--- config.mk ---
export PLATFORM = asap7
export DESIGN_NAME = shift_sub_divider_flat
export DESIGN_NICKNAME = d
export VERILOG_FILES = /design/src/rtl/div_pkg.sv /design/src/rtl/shift_sub_divider_if.sv /design/src/rtl/div_step.sv /design/src/rtl/shift_sub_divider.sv /design/src/flat_wrapper.sv
export SDC_FILE = /design/constraint.sdc
export NUM_CORES = 1
export LEC_CHECK = 0
export BUFFER_PORTS_ARGS = -buffer_cell BUFx2_ASAP7_75t_R
export CAP_MARGIN = 20
export CORE_ASPECT_RATIO = 0.7
export CORE_UTILIZATION = 40
export CORNER = BC
export DETAILED_ROUTE_END_ITERATION = 6
export GPL_ROUTABILITY_DRIVEN = 0
export PLACE_DENSITY = 0.67
export SYNTH_ARGS = -nofsm -noshare
export SYNTH_HDL_FRONTEND = slang
export SYNTH_SLANG_ARGS = --single-unit
--- constraint.sdc ---
# times in ps, capacitances in fF
create_clock -name clk -period 370 [get_ports clk]
set_clock_uncertainty 15 [all_clocks]
set_input_delay 111 -clock clk [delete_from_list [all_inputs] [get_ports clk]]
set_output_delay 111 -clock clk [all_outputs]
set_load 3 [all_outputs]
--- src/rtl/div_pkg.sv ---
// Shared types and constants for the restoring shift-and-subtract divider.
package div_pkg;

    localparam int unsigned DEF_WIDTH = 32;
    localparam int unsigned CNT_W     = $clog2(DEF_WIDTH) + 1;

    typedef enum logic [1:0] {
        IDLE = 2'd0,
        RUN  = 2'd1,
        DONE = 2'd2
    } div_state_t;

    // Step-counter width for a given operand width; one extra bit so the count reaches WIDTH.
    function automatic int unsigned cnt_width(input int unsigned w);
        return $clog2(w) + 1;
    endfunction

endpackage

--- src/rtl/shift_sub_divider_if.sv ---
// Start/done handshake and operand/result bus of the divider.
interface shift_sub_divider_if #(
    parameter int unsigned WIDTH = div_pkg::DEF_WIDTH
);

    logic             start;
    logic [WIDTH-1:0] dividend;
    logic [WIDTH-1:0] divisor;
    logic             busy;
    logic             done;
    logic [WIDTH-1:0] quotient;
    logic [WIDTH-1:0] remainder;
    logic             div_by_zero;

    modport master (
        output start, dividend, divisor,
        input  busy, done, quotient, remainder, div_by_zero
    );

    modport slave (
        input  start, dividend, divisor,
        output busy, done, quotient, remainder, div_by_zero
    );

endinterface

--- src/rtl/div_step.sv ---
// One combinational restoring-division step: shift in the next dividend bit, trial-subtract.
module div_step #(
    parameter int unsigned WIDTH = div_pkg::DEF_WIDTH
) (
    input  logic [WIDTH-1:0] rem,
    input  logic             q_msb,
    input  logic [WIDTH-1:0] divisor,
    output logic [WIDTH-1:0] next_rem,
    output logic             q_bit
);

    logic [WIDTH:0] t;
    logic [WIDTH:0] dvsr_ext;

    // The old remainder MSB is kept as t's top bit so the compare never loses it.
    always_comb begin
        t        = {rem, q_msb};
        dvsr_ext = {1'b0, divisor};
        q_bit    = (t >= dvsr_ext);
        next_rem = q_bit ? WIDTH'(t - dvsr_ext) : t[WIDTH-1:0];
    end

endmodule

--- src/rtl/shift_sub_divider.sv ---
// Sequential unsigned divider: one quotient bit per clock with a start/done handshake.
module shift_sub_divider
    import div_pkg::*;
#(
    parameter int unsigned WIDTH = DEF_WIDTH
) (
    input  logic                clk,
    input  logic                rst,
    shift_sub_divider_if.slave  bus
);

    localparam int unsigned CW = cnt_width(WIDTH);

    div_state_t       state, state_next;
    logic [WIDTH-1:0] q_r, q_next;
    logic [WIDTH-1:0] rem_r, rem_next;
    logic [WIDTH-1:0] dvsr_r, dvsr_next;
    logic [CW-1:0]    cnt_r, cnt_next;
    logic             dbz_r, dbz_next;
    logic             busy_r, done_r;

    logic [WIDTH-1:0] step_rem;
    logic             step_bit;

    div_step #(.WIDTH(WIDTH)) u_step (
        .rem      (rem_r),
        .q_msb    (q_r[WIDTH-1]),
        .divisor  (dvsr_r),
        .next_rem (step_rem),
        .q_bit    (step_bit)
    );

    // State, working registers and registered status flags.
    always_ff @(posedge clk) begin
        if (rst) begin
            state  <= IDLE;
            q_r    <= '0;
            rem_r  <= '0;
            dvsr_r <= '0;
            cnt_r  <= '0;
            dbz_r  <= 1'b0;
            busy_r <= 1'b0;
            done_r <= 1'b0;
        end else begin
            state  <= state_next;
            q_r    <= q_next;
            rem_r  <= rem_next;
            dvsr_r <= dvsr_next;
            cnt_r  <= cnt_next;
            dbz_r  <= dbz_next;
            busy_r <= (state_next == RUN);
            done_r <= (state_next == DONE);
        end
    end

    // Next-state and datapath updates; start is only honoured in IDLE.
    always_comb begin
        state_next = state;
        q_next     = q_r;
        rem_next   = rem_r;
        dvsr_next  = dvsr_r;
        cnt_next   = cnt_r;
        dbz_next   = dbz_r;

        unique case (state)
            IDLE: begin
                if (bus.start) begin
                    if (bus.divisor == '0) begin
                        q_next     = '1;
                        rem_next   = bus.dividend;
                        dbz_next   = 1'b1;
                        state_next = DONE;
                    end else begin
                        q_next     = bus.dividend;
                        dvsr_next  = bus.divisor;
                        rem_next   = '0;
                        cnt_next   = '0;
                        dbz_next   = 1'b0;
                        state_next = RUN;
                    end
                end
            end
            RUN: begin
                q_next   = {q_r[WIDTH-2:0], step_bit};
                rem_next = step_rem;
                cnt_next = cnt_r + CW'(1);
                if (cnt_r == CW'(WIDTH - 1)) begin
                    state_next = DONE;
                end
            end
            DONE: begin
                state_next = IDLE;
            end
            default: begin
                state_next = IDLE;
            end
        endcase
    end

    // Results come straight from the working registers.
    assign bus.busy        = busy_r;
    assign bus.done        = done_r;
    assign bus.quotient    = q_r;
    assign bus.remainder   = rem_r;
    assign bus.div_by_zero = dbz_r;

endmodule

--- src/flat_wrapper.sv ---
// flat-port wrapper written by rule: the top's interface ports become plain ports
module shift_sub_divider_flat import div_pkg::*;
#(
    parameter int unsigned WIDTH = DEF_WIDTH
)
  (clk, rst, bus_start, bus_dividend, bus_divisor, bus_busy, bus_done, bus_quotient, bus_remainder, bus_div_by_zero);
  shift_sub_divider_if #(.WIDTH(WIDTH)) bus_i ();
  input  logic clk;
  input  logic rst;
  input wire logic [$bits(bus_i.start)-1:0] bus_start;
  input wire logic [$bits(bus_i.dividend)-1:0] bus_dividend;
  input wire logic [$bits(bus_i.divisor)-1:0] bus_divisor;
  output wire logic [$bits(bus_i.busy)-1:0] bus_busy;
  output wire logic [$bits(bus_i.done)-1:0] bus_done;
  output wire logic [$bits(bus_i.quotient)-1:0] bus_quotient;
  output wire logic [$bits(bus_i.remainder)-1:0] bus_remainder;
  output wire logic [$bits(bus_i.div_by_zero)-1:0] bus_div_by_zero;
  assign bus_i.start = bus_start;
  assign bus_i.dividend = bus_dividend;
  assign bus_i.divisor = bus_divisor;
  assign bus_busy = bus_i.busy;
  assign bus_done = bus_i.done;
  assign bus_quotient = bus_i.quotient;
  assign bus_remainder = bus_i.remainder;
  assign bus_div_by_zero = bus_i.div_by_zero;
  shift_sub_divider #(.WIDTH(WIDTH)) u_core (.clk(clk), .rst(rst), .bus(bus_i));
endmodule
# After elaboration in Yosys (flattened, before gate mapping)
# Index checks and enable logic that the tools add are counted.
[op_classes] n_addsub=2 n_bitwise=1 magnitude_cmp=1 n_reduce_logical=7 n_mux=15 eq_ne=6
[op_table] operator="two-way mux 32 bit" count=5
[op_table] operator="one-hot mux 32 bit (2 select lines)" count=2
[op_table] operator=">= comparator 33 x 32 -> 1 bit" count=1
[op_table] operator="zero test 32 bit" count=1
[op_table] operator="subtractor 32 bit" count=1
[op_table] operator="two-way mux 6 bit" count=2
[op_table] operator="one-hot mux 6 bit (2 select lines)" count=1
[op_table] operator="adder 6 x 1 -> 6 bit, second input constant" count=1
[op_table] operator="== test 6 x 5 -> 1 bit, second input constant" count=1
[op_table] operator="two-way mux 2 bit" count=3
[op_table] operator="AND reduction 3 bit" count=2
[op_table] operator="== test 2 x 1 -> 1 bit, second input constant" count=2
[op_table] operator="!= test 2 bit, second input constant" count=2
[op_table] operator="one-hot mux 2 bit (2 select lines)" count=1
[op_table] operator="AND reduction 2 bit" count=2
[op_table] operator="== test 2 bit, second input constant" count=1
[op_table] operator="zero test 2 bit" count=1
[op_table] operator="nonzero test 2 bit" count=1
[op_table] operator="two-way mux 1 bit" count=1
[op_table] operator="inverter 1 bit" count=1
[word_totals] register_bits=107

# Depth between registers and ports, before layout
# Gate-level depths: netlist (run 1).
[logic_depth] ltp_word=5 ltp_mapped=12 depth_no_buf=12

# Modules after synthesis
# From an unflattened synthesis (run 1), not the netlist that was laid out.
[hier_totals] hier_cells=1000 hier_area_um2=120.285
[by_module_without_submodules] module="shift_sub_divider" cells_each=554 n_inst=1 seq_area_each_um2=30.618 area_each_um2=72.419
[by_module_without_submodules] module="div_step" cells_each=446 n_inst=1 seq_area_each_um2=0.000 area_each_um2=47.866

# Worst setup path after synthesis (run 1)
# No wires, ideal clock.
[synth_path] kind="input to register" from="in bus_divisor[22]" to="reg u_core.dvsr_r[10]" arrival_ps=309.9 stages=9 setup_slack_ps=35.0 setup_time_ps=10.1 cell_sequence="OR4x1 > OR5x1 > OR3x1 > NOR2x1 > OR3x1 > BUFx2 > BUFx2 > NAND2x1 > OA211x2"
[synth_via] elab_chain_cells=3
[synth_rtl] item="from (decl)" line_no="flat_wrapper.sv:12" text="input wire logic [$bits(bus_i.divisor)-1:0] bus_divisor;"
[synth_rtl] item="zero test 32 bit" line_no="shift_sub_divider.sv:68" text="if (bus.divisor == '0) begin"
[synth_rtl] item="inverter 1 bit (no line)"
[synth_rtl] item="AND reduction 3 bit (no line)"
[synth_rtl] item="to (signal assigned)" line_no="shift_sub_divider.sv:48" text="dvsr_r <= dvsr_next;"
[synth_rtl] item="to (decl)" line_no="shift_sub_divider.sv:17" text="logic [WIDTH-1:0] dvsr_r, dvsr_next;"
# Every way passes these cells.
# A chain may end at the register's enable or synchronous reset.

# Worst setup path in the final report (run 1)
[layout_path] from="reg u_core.dvsr_r[4]" to="reg u_core.rem_r[14], in the netlist u_core.bus.remainder[14]"
[layout_via] elab_chain_cells=3 word_cells_on_any_way=4 cone_classes="add/sub: 1; order compare: 1; mux: 2"
[layout_rtl] item="subtractor 32 bit or >= comparator 33 x 32 -> 1 bit (tied branches)" line_no="div_step.sv:20, div_step.sv:19"
[layout_rtl] item="two-way mux 32 bit *" line_no="div_step.sv:20" text="next_rem = q_bit ? WIDTH'(t - dvsr_ext) : t[WIDTH-1:0];"
[layout_rtl] item="one-hot mux 32 bit (2 select lines) *" line_no="shift_sub_divider.sv:65" text="unique case (state)"
[layout_rtl] item="to (signal assigned)" line_no="shift_sub_divider.sv:47" text="rem_r <= rem_next;"
[layout_rtl] item="to (decl)" line_no="shift_sub_divider.sv:16" text="logic [WIDTH-1:0] rem_r, rem_next;"
# Mark *: on every way between the ends. The rest lies on a longest branch, timed or not.

==> results.sh, run 1 <==
export IMPL_worstHoldStart="u_core.cnt_r[3]"
export IMPL_ant_nets=0
export IMPL_hpwl_mm=2.30
export IMPL_drv_slew=0
export IMPL_synth_fp_nets=1005
export IMPL_end_kind="flip-flop"
export IMPL_crit_arrival_ps=368
export IMPL_tightestPinTransition_ps=123
export IMPL_clock_path_buffers=2
export IMPL_status="finished, final reports clean"
export IMPL_drt_initial_drc_count=269
export IMPL_critPathKind="flip-flop to flip-flop"
export IMPL_reg2reg_depth=11
export IMPL_htreeDepth=3
export IMPL_setup_viol=0
export IMPL_core_area_um2=283
export IMPL_finalSetupTns_ps=0
export IMPL_peakVddDrop_mv=4.55
export IMPL_avgViaCountPerCell=8.07
export IMPL_period_share_pct=91.0
export IMPL_cts_root_buf="BUFx4"
export IMPL_async_reset_ff_share_pct=0
export IMPL_p_int_mw=1.29
export IMPL_worstReg2RegStart="u_core.dvsr_r[4]"
export IMPL_grt_pass1_vias=8111
export IMPL_synthFlopType="DFFHQNx1"
export IMPL_worst_r2r_endpoint="u_core.bus.remainder[14]"
export IMPL_swShare_pct=39.2
export IMPL_wirelength_mm=3.05
export IMPL_ys_ff_latch=105
export IMPL_rows=52
export IMPL_crit_fanout=22
export IMPL_hold_viol_final=0
export IMPL_fin_nets=1120
export IMPL_max_cap_viol_count=0
export IMPL_die_x_um=22.2
export IMPL_grt_max_degree=61
export IMPL_pin_count=134
export IMPL_clkPwrFrac_pct=13.3
export IMPL_holdBufCountCts=0
export IMPL_rsz0062_at_grt="no"
export IMPL_die_area_um2=359
export IMPL_clkTransAtPathRegs_ps=28
export IMPL_yosysSeqAreaShare_pct=26.8
export IMPL_stdcell_area_um2=128
export IMPL_hp_class="flip-flop to flip-flop"
export IMPL_grt_total_usage_pct=10.2
export IMPL_die_height_um=16.1
export IMPL_wl_per_cell_um=2.62
export IMPL_timing_slew_headroom_pct=61.5
export IMPL_p_switching_mw=0.831
export IMPL_start_kind="flip-flop"
export IMPL_ff2ff_setup_slack_ps=33
export IMPL_antenna_cells=0
export IMPL_vias=9373
export IMPL_place_area_um2=125
export IMPL_cts_buffers=9
export IMPL_start_util_pct=40.4
export IMPL_netlist_area_um2=114
export IMPL_worstHoldPathCells=2
export IMPL_synth_warnings=1
export IMPL_fmax_ghz=2.97
export IMPL_clock_latency_ps=55
export IMPL_grt_overflow=0
export IMPL_comb_power_share_pct=59.5
export IMPL_p_seq_share_pct=27.2
export IMPL_final_min_clock_period_ps=337
export IMPL_p_leak_nw=82.6
export IMPL_p_per_area_nw_per_um2=16600
export IMPL_post_cts_setup_buffer_count=0
export IMPL_io_buffers=133
export IMPL_layout_drive_gt1_share_pct=45.5
export IMPL_syn_inst=937
export IMPL_cp_required_ps=401
export IMPL_yosys_cell_types_count=44
export IMPL_cts_tree="built"
export IMPL_min_to="u_core.cnt_r[3]"
export IMPL_area_growth_pct=11.8
export IMPL_avgSynthCellArea_um2=0.122
export IMPL_drt_pass1_iterations=4
export IMPL_drcViolationCount=0
export IMPL_cts_sinks=105
export IMPL_post_cts_resized=0
export IMPL_grt_pass1_wl_mm=4.53
==> synth_stat cells (11+ instances only) <==
library cell | count | area share (%)
AND2x2 | 72 | 5.5
AND3x1 | 22 | 1.7
AND4x1 | 13 | 1.2
AO21x1 | 83 | 6.3
AO221x1 | 51 | 6.5
AOI21x1 | 18 | 1.8
BUFx2 | 47 | 3.0
DFFHQNx1 | 105 | 27
INVx1 | 103 | 3.9
MAJx2 | 19 | 2.2
NAND2x1 | 59 | 4.5
NOR2x1 | 43 | 3.3
OA211x2 | 63 | 6.4
OA21x2 | 51 | 4.6
OR2x2 | 18 | 1.4
OR3x1 | 18 | 1.4
OR4x1 | 11 | 0.98
XNOR2x1 | 12 | 1.8
XNOR2x2 | 46 | 6.5
XOR2x2 | 12 | 1.7
==> stage by stage <==
step / instances / hold WS [ps] / setup slack [ps] / utilization, % / power, mW
6_report: 1161 / 35.2 / 33.4 / 45.2 / 2.12
5_1_grt: 1161 / 38.6 / 24.6 / 45.2 / 2.19
4_1_cts: 1161 / 35.0 / 37.1 / 45.2 / 2.12
3_5_place_dp: 1145 / 33.9 / 7.09 / 44.3 / 1.84
3_3_place_gp: 1145 / 33.1 / 7.78 / 44.3 / 1.84
2_1_floorplan: 937 / 32.0 / 35.0 / - / 1.69
==> how the worst max path moves through the flow <==
| stage | cells after the start | end | startpoint |
|---|---|---|---|
| 3_3_place_gp | 11 | u_core.bus.remainder[27] | bus_divisor[14] |
| 4_1_cts | 11 | u_core.bus.remainder[14] | u_core.dvsr_r[4] |
| 3_5_place_dp | 11 | u_core.bus.remainder[27] | bus_divisor[14] |
| 5_1_grt | 11 | u_core.bus.remainder[14] | u_core.dvsr_r[4] |
| 6_report | 11 | u_core.bus.remainder[14] | u_core.dvsr_r[4] |
| 2_1_floorplan | 9 | u_core.dvsr_r[10] | bus_divisor[22] |
==> metal layers <==
layer  global-route usage [%]  vias up  wire, um
M4                       4.53       87       402
M5                       1.57        0        60
M2                       26.8     5116      1290
M6                          0        0         0
M1                          -     3501         -
M7                          0        -         0
M3                       17.3      669      1290
==> power groups by stage <==
| stage | logic (mW) | clock network [mW] | registers, mW |
|---|---|---|---|
| 2_1_floorplan | 1.11 | 0 | 0.581 |
| 3_3_place_gp | 1.25 | 0 | 0.591 |
| 3_5_place_dp | 1.25 | 0 | 0.591 |
| 4_1_cts | 1.26 | 0.284 | 0.575 |
| 5_1_grt | 1.31 | 0.297 | 0.580 |
| 6_report | 1.26 | 0.282 | 0.575 |
==> worst max-delay path, stage by stage, from the launching register on <==
cell      delay (ps)
DFFHQNx1          57
XNOR2x1           25
OA211x2           32
OA31x2            21
OR3x2             30
AO32x1            22
AO221x2           31
BUFx6f            22
NAND2x1           13
OA211x2           20
AO21x1            11
OA211x2           19
==> layout by cell type (no fill, tap or decap), types with 4 or more instances in the layout <==
cell type	instances
AND2x2	72
BUFx6f	9
AO221x1	51
AND3x1	22
INVx1	103
XNOR2x2	46
OA21x2	51
BUFx4	9
OR3x1	17
AO22x1	5
OA211x2	63
OR2x2	18
DFFHQNx1	105
MAJx2	19
INVx2	8
OR4x1	11
XNOR2x1	12
BUFx3	19
NOR2x1	43
AND4x1	13
XOR2x2	12
NAND2x1	59
AOI21x1	18
AOI211x1	5
BUFx2	133
OAI21x1	6
OA31x2	4
OR5x1	4
AO32x1	10
AO21x1	83
==> layout make-up <==
class                           instances  area [um2]
Clock buffer                           12        1.50
Fill cell                            1527         155
Multi-Input combinational cell        663        73.9
Sequential cell                       105        30.6
Tap cell                              104        3.03
Inverter                              112        5.04
Clock inverter                          4        1.08
Timing Repair Buffer                  161        12.7
==> sequential cells by signal (all words and copies together) (netlist names) <==
| signal | count |
|---|---|
| u_core.bus.remainder | 32 |
| u_core.bus.div_by_zero | 1 |
| u_core.cnt_r | 6 |
| u_core.bus.done | 1 |
| u_core.state | 1 |
| u_core.bus.quotient | 32 |
| u_core.dvsr_r | 32 |
==> cells by family after synthesis <==
logic type,after synthesis,synth area share (%)
AO/OA/AOI/OAI,306,31.1
AND/OR/NAND/NOR,267,21.1
buffers and inverters,169,8.61
flip-flops,105,26.8
XOR/XNOR,70,9.97
adder cells (fa/ha/maj),20,2.36
Note: power is estimated with default switching activity, not from simulation.
==> run 2: changes to the inputs <==
--- a/config.mk
+++ b/config.mk
@@ -5,6 +5,7 @@
 export SDC_FILE = /design/constraint.sdc
 export NUM_CORES = 1
 export LEC_CHECK = 0
+export ABC_AREA = 1
 export BUFFER_PORTS_ARGS = -buffer_cell BUFx2_ASAP7_75t_R
 export CAP_MARGIN = 20
 export CORE_ASPECT_RATIO = 0.7
@@ -12,7 +13,7 @@
 export CORNER = BC
 export DETAILED_ROUTE_END_ITERATION = 6
 export GPL_ROUTABILITY_DRIVEN = 0
-export PLACE_DENSITY = 0.67
+export PLACE_DENSITY = 0.66
 export SYNTH_ARGS = -nofsm -noshare
 export SYNTH_HDL_FRONTEND = slang
 export SYNTH_SLANG_ARGS = --single-unit
==> results.sh, run 2 <==
export IMPL_status="finished, final reports clean"
export IMPL_cts_tree="built"
export IMPL_ff2ff_setup_slack_ps=55
export IMPL_yosys_cell_types_count=31
export IMPL_swShare_pct=45.5
export IMPL_finalSetupTns_ps=0
export IMPL_timing_slew_headroom_pct=57.8
export IMPL_m4_wirelength_um=335
export IMPL_p_leak_nw=89.8
export IMPL_place_area_um2=146
export IMPL_synth_fp_nets=1264
export IMPL_stdcell_area_um2=149
export IMPL_clock_latency_ps=49
export IMPL_worst_r2r_endpoint="u_core.bus.remainder[20]"
export IMPL_netlist_area_um2=137
export IMPL_cp_required_ps=398
export IMPL_reg2reg_depth=13
export IMPL_ant_nets=0
export IMPL_drt_initial_drc_count=152
export IMPL_hold_viol_final=0
export IMPL_die_height_um=17.5
export IMPL_die_area_um2=421
export IMPL_final_min_clock_period_ps=315
export IMPL_grt_total_usage_pct=10.0
export IMPL_critPathSlowestCell="DFFHQNx1"
export IMPL_synth_area_leaders="DFFHQNx1 (22%), AOI21x1 (12%), NAND2x1 (11%)"
export IMPL_hpwl_mm=2.82
export IMPL_max_cap_viol_count=0
export IMPL_p_seq_share_pct=27.8
export IMPL_worstHoldPathCells=1
export IMPL_start_kind="flip-flop"
export IMPL_htreeDepth=3
export IMPL_layout_common_cells="NAND2x1 (177), INVx1 (163), AOI21x1 (146), BUFx2 (133), NOR2x1 (119)"
export IMPL_cts_root_buf="BUFx8"
export IMPL_rows=56
export IMPL_slowest_delay_ps=52
export IMPL_avgViaCountPerCell=7.39
export IMPL_fin_ws_ps=55.3
export IMPL_synth_top_area_cell="DFFHQNx1"
export IMPL_yosysTopAreaCellShare_pct=22.4
export IMPL_synthTopCellsByCount="NAND2x1 (177), INVx1 (164), AOI21x1 (146)"
export IMPL_clock_path_buffers=2
export IMPL_min_to="u_core.bus.quotient[14]"
export IMPL_drcViolationCount=0
export IMPL_period_share_pct=85.1
export IMPL_drt_m2_wl_mm=1.52
export IMPL_wl_per_cell_um=2.47
export IMPL_tightestPinTransition_ps=135
export IMPL_vias=10400
export IMPL_layout_commonest_cell="NAND2x1"
export IMPL_rsz0062_at_grt="no"
export IMPL_p_int_mw=1.04
export IMPL_worstHoldStart="u_core.bus.quotient[14]"
export IMPL_cts_buffers=9
export IMPL_end_kind="flip-flop"
export IMPL_hp_class="flip-flop to flip-flop"
export IMPL_grt_overflow=0
export IMPL_holdBufCountCts=0
export IMPL_crit_arrival_ps=342
export IMPL_pin_count=134
export IMPL_peakVddDrop_mv=5.88
export IMPL_power_mw=1.91
export IMPL_grt_pass1_vias=9404
export IMPL_async_reset_ff_share_pct=0
export IMPL_m2_usage_pct=25.4
export IMPL_grt_util_m3_pct=18.5
export IMPL_clkPwrFrac_pct=18.3
export IMPL_start_util_pct=41.0
export IMPL_drv_slew=0
export IMPL_syn_inst=1196
export IMPL_comb_power_share_pct=53.8
export IMPL_cts_sinks=105
export IMPL_wirelength_mm=3.48
export IMPL_clkTransAtPathRegs_ps=18
export IMPL_critPathKind="flip-flop to flip-flop"
export IMPL_dp_slack_ps=39.4
export IMPL_synth_most_common_cell="NAND2x1"
export IMPL_synth_warnings=1
export IMPL_ys_ff_latch=105
export IMPL_fillers=1774
export IMPL_fmax_ghz=3.18
export IMPL_grt_pass1_wl_mm=5.22
export IMPL_post_cts_resized=0
export IMPL_avgSynthCellArea_um2=0.114
export IMPL_core_area_um2=333
export IMPL_grtUsagem4_pct=3.24
export IMPL_grt_most_used_layer="M2"
export IMPL_p_per_area_nw_per_um2=12800
export IMPL_worstReg2RegStart="u_core.dvsr_r[24]"
export IMPL_p_switching_mw=0.870
export IMPL_setup_viol=0
export IMPL_grt_max_degree=55
export IMPL_wl_m3_mm=1.54
export IMPL_io_buffers=133
export IMPL_drt_pass1_iterations=4
export IMPL_yosysSeqAreaShare_pct=22.4
export IMPL_area_growth_pct=9.19
export IMPL_fin_nets=1359
export IMPL_cp_cell_sequence="XOR2x2 -> NOR2x1 -> NAND2x1 -> INVx1 -> NAND2x1 -> NOR2x1 -> AOI21x1 -> OAI21x1 -> NOR2x2 -> BUFx6f -> AOI21x1 -> NAND2x1 -> AOI21x1"
export IMPL_antenna_cells=0
export IMPL_layout_drive_gt1_share_pct=30.2
export IMPL_crit_fanout=10
export IMPL_post_cts_setup_buffer_count=0
export IMPL_die_x_um=24.1
export IMPL_synthFlopType="DFFHQNx1"
run 2: cell types whose count changed in the layout (fill, tap and decap cells not counted), sizes merged, moves of 35 or more:
cell	change
AOI21	+128
NAND2	+127
NOR2	+88
OAI21	+75
AND2	-61
INV	+60
AO221	-52
OA211	-42
XOR2	+37
OA21	+35
run 2: routing by layer:
metal	vias to the layer above	share of wire (%)
M1	4062	-
M2	5698	44
M3	550	44
M4	101	9.6
M5	0	2.5
M6	0	0
M7	-	0
run 2: through the flow:
stage | std cells | utilization [%] | hold WS (ps)
finish | 1408 | 44.8 | 28.0
global route | 1408 | 44.8 | 28.7
CTS | 1408 | 44.8 | 28.1
detailed placement | 1392 | 43.8 | 27.2
global placement | 1392 | 43.8 | 27.3
floorplan | 1196 | - | 25.7
run 2: worst max path at each step:
stage / from / slack (ps) / endpoint
2_1_floorplan: bus_divisor[10] / 48 / u_core.bus.remainder[18]
3_3_place_gp: bus_divisor[22] / 40 / u_core.dvsr_r[11]
3_5_place_dp: bus_divisor[22] / 39 / u_core.dvsr_r[11]
4_1_cts: u_core.dvsr_r[24] / 61 / u_core.bus.remainder[18]
5_1_grt: u_core.bus.remainder[12] / 44 / u_core.bus.remainder[18]
6_report: u_core.dvsr_r[24] / 55 / u_core.bus.remainder[20]
run 2: cells by family (layout without fill, tap and decap cells):
family | count (synthesis) | in the layout | share of synthesized area, %
buffers and inverters | 240 | 340 | 9.80
xor gates and xnor gates | 73 | 73 | 8.57
AOI/OAI and AO/OA | 413 | 413 | 34.5
and+or+nand+nor | 363 | 363 | 24.5
adders and majority gates | 2 | 2 | 0.245
DFF | 105 | 105 | 22.4
run 2: cell type report:
type	count	area, um2	area share, %
clock buffers	10	2.01	1.35
clock inverters	6	1.15	0.772
inverters	169	7.48	5.01
multi-input cells	851	92.7	62.1
flip-flops and latches	105	30.6	20.5
well taps	112	3.27	2.19
repair buffers	155	12.0	8.03
run 2: worst max-delay path: cells and delay by family (launching register included):
family	cells	cell delay [ps]
and+or+nand+nor	6	109
buffers and inverters	2	45
AOI/OAI and AO/OA	4	40
xor gates and xnor gates	1	39
DFF	1	51
run 2: power by group through the flow:
stage	clock network [mW]	registers (mW)	logic, mW
after global routing	0.367	0.536	1.07
after CTS	0.356	0.534	1.03
final	0.351	0.533	1.03
after floorplan	0	0.528	0.910
after detailed placement	0	0.548	1.02
after global placement	0	0.548	1.02
==> run 3: changes to the inputs <==
--- a/config.mk
+++ b/config.mk
@@ -13,7 +13,7 @@
 export CORNER = BC
 export DETAILED_ROUTE_END_ITERATION = 6
 export GPL_ROUTABILITY_DRIVEN = 0
-export PLACE_DENSITY = 0.66
+export PLACE_DENSITY = 0.69
 export SYNTH_ARGS = -nofsm -noshare
 export SYNTH_HDL_FRONTEND = slang
 export SYNTH_SLANG_ARGS = --single-unit
==> constraint.sdc (replaced) <==
# times in ps, capacitances in fF
create_clock -name clk -period 280 [get_ports clk]
set_clock_uncertainty 15 [all_clocks]
set_input_delay 84 -clock clk [delete_from_list [all_inputs] [get_ports clk]]
set_output_delay 84 -clock clk [all_outputs]
set_load 3 [all_outputs]
==> results.sh, run 3 (synthesis gave the netlist of run 2 again) <==
export IMPL_crit_arrival_ps=299
export IMPL_die_x_um=24.1
export IMPL_htreeDepth=3
export IMPL_die_area_um2=421
export IMPL_cts_root_buf="BUFx8"
export IMPL_reg2reg_depth=13
export IMPL_hpwl_mm=2.96
export IMPL_grt_overflow=0
export IMPL_p_leak_nw=99.9
export IMPL_end_kind="flip-flop"
export IMPL_peakVddDrop_mv=7.71
export IMPL_min_to="u_core.bus.quotient[14]"
export IMPL_grt_pass1_vias=10000
export IMPL_max_cap_viol_count=0
export IMPL_clock_latency_ps=47
export IMPL_hold_slack_ps=27.7
export IMPL_crit_fanout=9
export IMPL_ant_nets=0
export IMPL_setup_viol=0
export IMPL_core_area_um2=333
export IMPL_io_buffers=133
export IMPL_drv_slew=0
export IMPL_p_per_area_nw_per_um2=16600
export IMPL_ff2ff_setup_slack_ps=9
export IMPL_layout_drive_gt1_share_pct=35.4
export IMPL_final_core_util_pct=47.4
export IMPL_worstHoldPathCells=1
export IMPL_die_height_um=17.5
export IMPL_grt_pass1_wl_mm=5.42
export IMPL_holdBufCountCts=0
export IMPL_fmax_ghz=3.68
export IMPL_drt_initial_drc_count=128
export IMPL_critPathKind="flip-flop to flip-flop"
export IMPL_wl_per_cell_um=2.38
export IMPL_worstReg2RegStart="u_core.dvsr_r[22]"
export IMPL_tightestPinTransition_ps=118
export IMPL_cts_tree="built"
export IMPL_fillers=1755
export IMPL_worstHoldStart="u_core.bus.quotient[14]"
export IMPL_fin_nets=1454
export IMPL_layout_commonest_cell="NAND2x1"
export IMPL_clkTransAtPathRegs_ps=15
export IMPL_period_share_pct=96.9
export IMPL_timing_slew_headroom_pct=63.1
export IMPL_wirelength_mm=3.58
export IMPL_area_growth_pct=15.7
export IMPL_final_min_clock_period_ps=271
export IMPL_rsz0062_at_grt="no"
export IMPL_drt_pass1_iterations=3
export IMPL_rows=56
export IMPL_start_util_pct=41.0
export IMPL_vias=10900
export IMPL_status="finished, final reports clean"
export IMPL_cp_required_ps=308
export IMPL_antenna_cells=0
export IMPL_worst_r2r_endpoint="u_core.bus.remainder[28]"
export IMPL_cts_sinks=105
export IMPL_drcViolationCount=0
export IMPL_hold_viol_final=0
export IMPL_pin_count=134
export IMPL_avgViaCountPerCell=7.27
export IMPL_start_kind="flip-flop"
export IMPL_grt_total_usage_pct=10.3
export IMPL_grt_max_degree=37
export IMPL_hp_class="flip-flop to flip-flop"
export IMPL_clock_path_buffers=2
export IMPL_cts_buffers=9
export IMPL_layout_common_cells="NAND2x1 (175), INVx1 (162), AOI21x1 (146), BUFx2 (134), NOR2x1 (118)"
[run 3: cell count changes in the layout (fill, tap and decap cells not counted), sizes merged]
cell     before  now
CKINVDC       2    1
INV         173  171
BUF         165  263
[run 3: layer usage]
layer | up-vias | routed length (um) | share of wire [%] | track usage, %
M1 | 4252 | - | - | -
M5 | 0 | 85 | 2.4 | 1.58
M3 | 628 | 1600 | 45 | 19.2
M7 | - | 0 | 0 | 0
M2 | 5945 | 1490 | 42 | 25.8
M4 | 100 | 405 | 11 | 3.88
M6 | 0 | 0 | 0 | 0
[run 3: layout make-up]
| class | count | area (um2) | area share, % |
|---|---|---|---|
| inverter | 169 | 7.49 | 4.74 |
| sequential | 105 | 30.7 | 19.4 |
| tap | 112 | 3.27 | 2.07 |
| multi-input combinational | 851 | 92.8 | 58.7 |
| clock inverter | 3 | 0.525 | 0.332 |
| timing repair buffer | 250 | 20.8 | 13.2 |
| clock buffer | 13 | 2.43 | 1.54 |
[run 3: worst max-delay path, stage by stage, from the launching register on]
cell      delay, ps
DFFHQNx1         43
XOR2x2           36
NOR2x1           20
NAND2x2          17
NOR2x2           15
NAND2x2          14
INVx2             6
NAND2x1          13
AOI21x1          15
NOR2x2           16
BUFx6f           19
AOI21x1           9
NAND2x1          15
AOI21x1           8
[run 3: metrics by stage]
stage	TNS [ps]	cell area, um2	setup WS, ps	power (mW)	cells
2_1_floorplan	0	137	0.795	1.90	1196
3_3_place_gp	-804	155	-19.5	2.16	1484
3_5_place_dp	-882	155	-21.1	2.17	1484
4_1_cts	0	158	9.13	2.62	1500
5_1_grt	0	158	0.172	2.71	1503
6_report	0	158	8.57	2.63	1503
[run 3: power by group]
| part | leakage, nW | switching, mW | internal [mW] |
|---|---|---|---|
| sequential | 17.1 | 0.0455 | 0.632 |
| clock | 2.44 | 0.222 | 0.239 |
| combinational | 80.4 | 0.879 | 0.607 |
| total | 99.9 | 1.15 | 1.48 |
[run 3: worst max-delay path by stage]
stage	slack, ps	to	from
after floorplan	0.8	u_core.bus.remainder[18]	bus_divisor[10]
after global placement	-20	u_core.cnt_r[4]	bus_divisor[22]
after detailed placement	-21	u_core.cnt_r[4]	bus_divisor[22]
after CTS	9	u_core.bus.remainder[28]	u_core.bus.remainder[6]
after global routing	0.2	u_core.bus.remainder[28]	u_core.bus.remainder[23]
final	9	u_core.bus.remainder[28]	u_core.dvsr_r[22]
[run 3: timing repair]
item | 4_1_cts | 5_1_grt
endpoints found under the setup margin | 0 | 22
setup buffers | 0 | 3
gates resized for setup | 0 | 5
